<file path="config.mk">
export PLATFORM = ihp-sg13g2
export DESIGN_NAME = feed_tx
export DESIGN_NICKNAME = d
export VERILOG_FILES = /design/src/rtl/feed_tx.sv
export SDC_FILE = /design/constraint.sdc
export NUM_CORES = 1
export LEC_CHECK = 0
export ABC_AREA = 1
export BUFFER_PORTS_ARGS = -buffer_cell sg13g2_buf_2
export CAP_MARGIN = 20
export CORE_ASPECT_RATIO = 0.75
export CORE_MARGIN = 20
export CORE_UTILIZATION = 50
export CTS_CLUSTER_DIAMETER = 120
export DETAILED_ROUTE_END_ITERATION = 7
export PLACE_DENSITY_LB_ADDON = 0.25
export SLEW_MARGIN = 20
export SYNTH_ARGS = -nofsm -noshare
export SYNTH_HDL_FRONTEND = slang
export SYNTH_SLANG_ARGS = --single-unit
</file>
<file path="constraint.sdc">
create_clock -name clk -period 2.1 [get_ports clk]
set_clock_uncertainty 0.15 [all_clocks]
set_input_delay 0.42 -clock clk [delete_from_list [all_inputs] [get_ports clk]]
set_output_delay 0.42 -clock clk [all_outputs]
set_load 0.005 [all_outputs]
</file>
<file path="src/rtl/feed_tx.sv">
// feed_tx: serializes one (price, quantity) update into a SYNC-framed byte stream with optional XOR checksum
module feed_tx #(
  parameter logic [7:0] SYNC_BYTE   = 8'hAA,
  parameter int         GAP_CYCLES  = 2,
  parameter bit         CHECKSUM_EN = 1'b1
) (
  input  logic        clk,
  input  logic        rst,
  input  logic        send_valid,
  output logic        send_ready,
  input  logic [31:0] price_in,
  input  logic [31:0] quantity_in,
  output logic [7:0]  tx_data,
  output logic        tx_valid,
  input  logic        tx_ready,
  output logic        packet_sent,
  output logic [15:0] packet_count
);
  typedef enum logic [2:0] {IDLE, SYNC, PAYLOAD, CSUM, GAP} state_t;
  localparam state_t END_STATE = (GAP_CYCLES > 0) ? GAP : IDLE;
  localparam logic [3:0] GAP_INIT = 4'(GAP_CYCLES - 1);
  state_t state, state_n;
  logic [2:0] idx, idx_n;
  logic [3:0] gap, gap_n;
  logic [31:0] price, qty, price_n, qty_n;
  logic [7:0] csum, csum_n, byte_n;
  logic [63:0] payload_n;
  logic xfer, done;
  always_comb begin
    state_n = state;
    idx_n = idx;
    gap_n = gap;
    price_n = price;
    qty_n = qty;
    csum_n = csum;
    done = 1'b0;
    xfer = tx_valid && tx_ready;
    case (state)
      IDLE: if (send_valid && send_ready) begin
        state_n = SYNC;
        price_n = price_in;
        qty_n = quantity_in;
        csum_n = '0;
      end
      SYNC: if (xfer) begin
        state_n = PAYLOAD;
        idx_n = '0;
      end
      PAYLOAD: if (xfer) begin
        csum_n = csum ^ tx_data;
        idx_n = idx + 3'd1;
        if (idx == 3'd7) begin
          state_n = CHECKSUM_EN ? CSUM : END_STATE;
          done = !CHECKSUM_EN;
          gap_n = GAP_INIT;
        end
      end
      CSUM: if (xfer) begin
        state_n = END_STATE;
        done = 1'b1;
        gap_n = GAP_INIT;
      end
      GAP: begin
        state_n = (gap == 4'd0) ? IDLE : GAP;
        gap_n = gap - 4'd1;
      end
      default: state_n = IDLE;
    endcase
    payload_n = {price_n, qty_n};
    byte_n = (state_n == SYNC) ? SYNC_BYTE :
             (state_n == CSUM) ? csum_n : payload_n[{3'd7 - idx_n, 3'b000} +: 8];
  end
  always_ff @(posedge clk) begin
    if (rst) begin
      state <= IDLE;
      idx <= '0;
      gap <= '0;
      price <= '0;
      qty <= '0;
      csum <= '0;
      tx_data <= '0;
      tx_valid <= 1'b0;
      send_ready <= 1'b0;
      packet_sent <= 1'b0;
      packet_count <= '0;
    end else begin
      state <= state_n;
      idx <= idx_n;
      gap <= gap_n;
      price <= price_n;
      qty <= qty_n;
      csum <= csum_n;
      tx_valid <= state_n inside {SYNC, PAYLOAD, CSUM};
      tx_data <= (state_n inside {SYNC, PAYLOAD, CSUM}) ? byte_n : tx_data;
      send_ready <= state_n == IDLE;
      packet_sent <= done;
      packet_count <= packet_count + 16'(done);
    end
  end
endmodule

</file>
==> summary.md, run 1 <==
| Metric | Value |
|---|---|
| Status | finished with violations |
| Failing checks | max-fanout violations |
| Placed Area | 12,100 um2 |
| Slew at the pin closest to its max-slew limit | 0.332 ns |
| Vias | 5,073 |
| Crit path cell chain | inv_1, nand2_2, inv_1, nand2_1, nor2_2, buf_1, nand3_1, nand2_1, inv_1, buf_1, nand2_1, nand3_1, nand3_1, nand3_1, a221oi_1 |
| Die area | 33,100 um2 |
| Final Hold Violating Endpoints | 0 |
| Crit path setup slack, layout | 0.135 ns |
| Cells after Synth | 672 |
| Root Driver | buf_8 |
| Max FO, Critical Path | 5 |
| N_diodes | 0 |
| Min-Delay Path Class | flop to flop |
| DRC Markers | 0 |
| Period utilisation layout | 0.936 |
| Gr usage total | 0.0865 |
| DRT Pass-1 Iters | 4 |
| TritonCTS Sinks | 109 |
| Max-fanout violation count | 1 |
| H-tree depth | 4 |
| TritonCTS buffer count | 17 |
| Max-slew headroom | 0.868 |
| Power consumption | 5.25 mW |
| CP most frequent cell | nand3_1 |
| Final global-route overflow total | 0 |
| Post-synth top area share | 0.533 |
| Critical-path top delay cell | dfrbpq_1 |
| Die Ht | 163 um |
| Ys Warns | 1 |
| Setup CP Type | flop to flop |
| Seq cells post-synth | 109 |
| Final nets | 1,013 |
| LEAKAGE | 460 nW |
| CTS tree | built |
| Post-layout min period | 1.96 ns |
| Synth Cell Area | 10,000 um2 |
| Design Area, Final | 12,900 um2 |
| Syn avg cell area | 14.9 um2 |
| Largest cells by area after synthesis | dfrbpq_1 53%, o21ai_1 8.2%, nor2_1 7.2% |
| Avg Vias per Cell | 5.36 |
| Delay-heaviest family, CP | simple AND/OR/NAND/NOR gates |
| Critical path arrival | 1.96 ns |
| Port bufs | 94 |
| Share of layout cells above drive strength 1 | 0.151 |
| FILL cells | 977 |
| # setup viols final | 0 |
| Row count | 31 |
| Max-slew violations | 0 |
| Wire per inst | 22.6 um |
| Hpwl dp | 17,200 um |
| Clk slew on worst S/H paths | 0.03 ns |
| Clock Path Buffers | 2 |
| Placer Congestion | 0.507 |
| Data required, critical path | 2.10 ns |
| First-pass GRT wire length | 33,100 um |
| Placed Cells | 924 |
| Vias in the first global route | 5,147 |
| Worst-skew pair later-pin latency | 0.30 ns |
| Non-Filler Instances | 946 |
| Chip width | 203 um |
| Routed Antenna Nets | 0 |
| Initial core utilization | 0.524 |
| Maximum clock rate | 0.509 GHz |
| Layout area overhead | 28.6% |
| Crit start category | flop |
| Cell Pwr Density | 408 nW/um2 |
| Most frequent cells in the layout | 109 x dfrbpq_1, 109 x tiehi, 106 x buf_2 |
| DRT iter0 DRCs | 272 |
| Crit-path max cell delay | 0.20 ns |
| Post-synthesis sequential area ratio | 0.533 |
| Post-synthesis cell type count | 28 |
| Setup WS pre-CTS | -0.0366 ns |
| CP Capture Type | flop |
| N_taps | 0 |
| Final Util | 0.673 |
| CTS Hold Buffers Added | 0 |
| # IOs | 95 |
| Core ar. | 19,100 um2 |
| Largest net degree at the start of global routing | 17 |
| Initial antenna violation count | 0 |
| Final wirelength | 21,400 um |
| Number of max-cap violations | 0 |
| Cell taking the most area after synthesis | dfrbpq_1 |
| IR drop worst, VDD | 17.1 mV |
| CP bufs+invs | 5 |
-- power breakdown --
part	internal (mW)	switching, mW
registers	2.98	0.0294
logic	0.202	0.303
clock network	1.14	0.588
-- synthesized netlist by cell type (all sizes together) --
cell type / number
dfrbpq: 109
nor2: 101
o21ai: 90
nand2: 81
nand2b: 66
inv: 51
nand3: 43
buf: 39
a21oi: 28
nor3: 23
and2: 12
a22oi: 6
nor2b: 5
a221oi: 4
mux2: 4
nand4: 3
a21o: 2
or2: 2
nor4: 1
tiehi: 1
xnor2: 1
-- per-stage QoR --
stage	setup TNS, ns	hold WS [ns]
after detailed placement	-0.125	0.149
after CTS	0	0.156
final	0	0.160
after global routing	-0.134	0.169
after floorplan	0	0.128
after global placement	0	0.142
-- cell families after synthesis --
logic type / count (synthesis) / share of synthesized area
buffers and inverters: 90 / 0.0580
AND/OR/NAND/NOR: 337 / 0.278
XOR/XNOR: 1 / 0.00145
AO/OA/AOI/OAI: 130 / 0.122
other: 1 / 0.000725
multiplexers: 4 / 0.00725
flip-flops: 109 / 0.533
-- registers in the layout, summed over array words and instances, names as in the netlist --
register and count:
price 32, packet_count 16, gap 4, send_ready 1, csum 8, tx_data 8
packet_sent 1, idx 3, qty 32, state 3, tx_valid 1
-- final cells by class --
class / instances / area, um2 / share of cell area
clock buffer: 17 / 749 / 0.0582
timing repair buffer: 185 / 1610 / 0.125
tie: 109 / 791 / 0.0614
multi-input combinational: 472 / 4090 / 0.318
sequential: 109 / 5340 / 0.415
inverter: 51 / 278 / 0.0216
clock inverter: 3 / 16.3 / 0.00127
-- final timing paths --
check / startpoint / end / slack, ns / depth (start not counted)
max: state[2] / tx_data[6] / 0.14 / 15
min: gap[1] / gap[1] / 0.16 / 2
max reg2reg: state[2] / tx_data[6] / 0.14 / 15
min reg2reg: gap[1] / gap[1] / 0.16 / 2
-- per-layer routing --
metal	part of all wire	GRT usage	wire length, um	vias to the layer above
Metal5	0.0018	0	38	-
Metal4	0.036	0.000271	771	6
Metal3	0.46	0.148	9930	152
Metal2	0.50	0.205	10600	2203
Metal1	-	-	-	2712
-- repair_timing --
action / in CTS / in global routing
gates resized for setup: 0 / 2
setup endpoints to repair: 0 / 7
setup buffers: 0 / 2
hold endpoints to repair: 0 / 0
-- worst register-to-register path: stages (launching register included) --
cell	delay, ns
dfrbpq_1	0.20
inv_1	0.07
nand2_2	0.07
inv_1	0.06
nand2_1	0.12
nor2_2	0.14
buf_1	0.10
nand3_1	0.08
nand2_1	0.09
inv_1	0.12
buf_1	0.13
nand2_1	0.05
nand3_1	0.11
nand3_1	0.07
nand3_1	0.11
a221oi_1	0.16
Power figures use the tool's default switching activity.
==> run 2: changes to the inputs <==
==> constraint.sdc (replaced) <==
create_clock -name clk -period 2.48 [get_ports clk]
set_clock_uncertainty 0.15 [all_clocks]
set_input_delay 0.496 -clock clk [delete_from_list [all_inputs] [get_ports clk]]
set_output_delay 0.496 -clock clk [all_outputs]
set_load 0.005 [all_outputs]
==> run 2 against run 1 <==
  * The flow still finishes with violations (max-fanout violations)
  * Sequential cell count is the same
  * Non-clock buffer count shrank 24
  * Sequential share of layout area grew 0.86 points
  * Final cell count shrank 2.5%
  * Clock power shrank 15%
  * Highest routed layer unchanged
  * Wire length shrank 3.7%
  * Via count shrank 3.1%
==> summary.md, run 2 (synthesis gave the netlist of run 1 again) <==
| Metric | Value |
|---|---|
| TritonCTS buffer count | 17 (unchanged) |
| Period utilisation layout | 0.862 (was 0.936) |
| Critical Path Source | state[2] (unchanged) |
| Reg2reg path depth | 15 (unchanged) |
| Clk slew on worst S/H paths | 0.03 ns (about the same) |
| Final Hold Violating Endpoints | 0 (unchanged) |
| Max FO, Critical Path | 8 (was 5) |
| CP bufs+invs | 3 (was 5) |
| Cell Pwr Density | 351 nW/um2 (was 408 nW/um2) |
| # setup viols final | 0 (unchanged) |
| Hold path depth | 2 (unchanged) |
| Metal2 usage | 0.196 (was 0.205) |
| Hold EP | gap[1] (unchanged) |
| Port bufs | 94 (unchanged) |
| Max-slew violations | 0 (unchanged) |
| Chip width | 203 um (unchanged) |
| N_diodes | 0 (unchanged) |
| Worst hold path startpoint | gap[1] (unchanged) |
| # IOs | 95 (unchanged) |
| Max-fanout violation count | 1 (unchanged) |
| Delay-heaviest family, CP | simple AND/OR/NAND/NOR gates (unchanged) |
| Hpwl dp | 16,500 um (was 17,200 um) |
| Critical-path top delay cell | buf_1 (was dfrbpq_1) |
| Min-Delay Path Class | flop to flop (unchanged) |
| RSZ-0062 raised after global routing | no |
| Final wirelength | 20,600 um (was 21,400 um) |
| Wire per inst | 22.3 um (was 22.6 um) |
| Root Driver | buf_8 (unchanged) |
| Core ar. | 19,100 um2 (unchanged) |
| TritonCTS Sinks | 109 (unchanged) |
| Placer Congestion | 0.511 (was 0.507) |
| Avg Vias per Cell | 5.33 (was 5.36) |
| Initial core utilization | 0.524 (unchanged) |
| Critical path arrival | 2.15 ns (was 1.96 ns) |
| Setup CP Type | flop to flop (unchanged) |
| Resized cells post-CTS | 0 (unchanged) |
| DRT iter0 DRCs | 186 (was 272) |
| Number of max-cap violations | 0 (unchanged) |
| Reg-to-Reg Start | state[2] (unchanged) |
| Most Crowded Layer GR | Metal2 (unchanged) |
| Initial antenna violation count | 0 (unchanged) |
| LEAKAGE | 477 nW (was 460 nW) |
| Die area | 33,100 um2 (unchanged) |
| Power consumption | 4.43 mW (was 5.25 mW) |
| CP most frequent cell | nand2_1 (was nand3_1) |
| GR Layer Usage Metal3 | 0.144 (was 0.148) |
| Crit-path max cell delay | 0.23 ns (was 0.20 ns) |
| CTS tree | built (unchanged) |
| Top flop regs | price x32, qty x32, packet_count x16 (unchanged) |
| Most frequent cells in the layout | 109 x dfrbpq_1, 109 x tiehi, 100 x nor2_1 (was 109 x dfrbpq_1, 109 x tiehi, 106 x buf_2) |
| Share of layout cells above drive strength 1 | 0.137 (was 0.151) |
| Data required, critical path | 2.49 ns (was 2.10 ns) |
| Register area | 5340 um2 (unchanged) |
| Vias | 4,917 (was 5,073) |
| Post-layout min period | 2.14 ns (was 1.96 ns) |
| Maximum clock rate | 0.468 GHz (was 0.509 GHz) |
| Max-slew headroom | 0.866 (was 0.868) |
| R2R setup slack | 0.34 ns (was 0.14 ns) |
| Failing checks | max-fanout violations (unchanged) |
| Row count | 31 (unchanged) |
| CTS Hold Buffers Added | 0 (unchanged) |
| Slew at the pin closest to its max-slew limit | 0.336 ns (was 0.332 ns) |
| Multi-input gate area | 4090 um2 (about the same) |
| DRT Pass-1 Iters | 4 (unchanged) |
| CP Capture Type | flop (unchanged) |
| First-pass GRT wire length | 32,000 um (was 33,100 um) |
| FILL cells | 981 (was 977) |
| Clock Path Buffers | 2 (unchanged) |
| Crit start category | flop (unchanged) |
| H-tree depth | 4 (unchanged) |
| Final global-route overflow total | 0 (unchanged) |
| Vias in the first global route | 5,131 (was 5,147) |
| Gr usage total | 0.0837 (was 0.0865) |
| Reg-to-reg endpoint | tx_data[3] (was tx_data[6]) |
| DRC Markers | 0 (unchanged) |
| Layout area overhead | 26.0% (was 28.6%) |
| Routed Antenna Nets | 0 (unchanged) |
| Status | finished with violations (unchanged) |
| Worst-skew pair later-pin latency | 0.30 ns (about the same) |
| Crit path cell chain | inv_1, nand2_2, inv_1, nand2_1, nor2_1, nor2_1, nand2_1, nand2_1, buf_1, mux2_1, o21ai_1, nand2_1, nand3_1, o21ai_1, o21ai_1 (was inv_1, nand2_2, inv_1, nand2_1, nor2_2, buf_1, nand3_1, nand2_1, inv_1, buf_1, nand2_1, nand3_1, nand3_1, nand3_1, a221oi_1) |
| Largest net degree at the start of global routing | 17 (unchanged) |
| Final Util | 0.660 (was 0.673) |
| Metal4 usage | 0.000271 (unchanged) |
| Final nets | 989 (was 1,013) |
| Fin Setup TNS | 0 ns (unchanged) |
| IR drop worst, VDD | 30.8 mV (was 17.1 mV) |
| Post-CTS Setup Bufs | 0 (unchanged) |
| Die Ht | 163 um (unchanged) |
| N_taps | 0 (unchanged) |
## run 2: cell types whose count changed in the layout (fill, tap and decap cells not counted), sizes merged
cell	before	now
buf	202	178
## run 2: report_power, final
part           internal [mW]  switching (mW)  total (mW)
clock network          0.969           0.499        1.47
logic                  0.158           0.251       0.409
registers               2.53          0.0247        2.55
## run 2: cell type report
class / count / share of cell area
inverters: 51 / 0.0220
tie cells: 109 / 0.0627
repair buffers: 161 / 0.107
multi-input cells: 472 / 0.324
clock buffers: 17 / 0.0594
flip-flops and latches: 109 / 0.423
clock inverters: 3 / 0.00129
## run 2: worst max-delay path by stage
stage                       endpoint  slack, ns  depth (start not counted)
floorplan           packet_count[15]       0.41                         12
global placement          tx_data[3]       0.21                         13
detailed placement  packet_count[15]       0.17                         12
CTS                       tx_data[3]       0.35                         15
global route              tx_data[7]       0.14                         15
finish                    tx_data[3]       0.34                         15
## run 2: worst reg2reg max path, stage delays in order, from the launching register on
cell and delay, ns:
dfrbpq_1 0.20, inv_1 0.06, nand2_2 0.06, inv_1 0.05, nand2_1 0.10, nor2_1 0.20, nor2_1 0.12, nand2_1 0.05
nand2_1 0.21, buf_1 0.23, mux2_1 0.18, o21ai_1 0.11, nand2_1 0.07, nand3_1 0.06, o21ai_1 0.07, o21ai_1 0.10
## run 2: stage by stage
step                      std cells  instance area [um2]  hold slack (ns)  setup slack, ns
after floorplan                 780                10800            0.128            0.411
after global placement          902                11800            0.140            0.208
after detailed placement        902                11800            0.149            0.169
after CTS                       922                12600            0.158            0.352
after global routing            922                12600            0.180            0.136
final                           922                12600            0.156            0.343
## run 2: routing by layer
metal / wire, um / vias to the layer above / share of wire
Metal5: 1 / - / 0.000049
Metal4: 661 / 2 / 0.032
Metal3: 9980 / 111 / 0.48
Metal2: 9940 / 2147 / 0.48
Metal1: - / 2657 / -
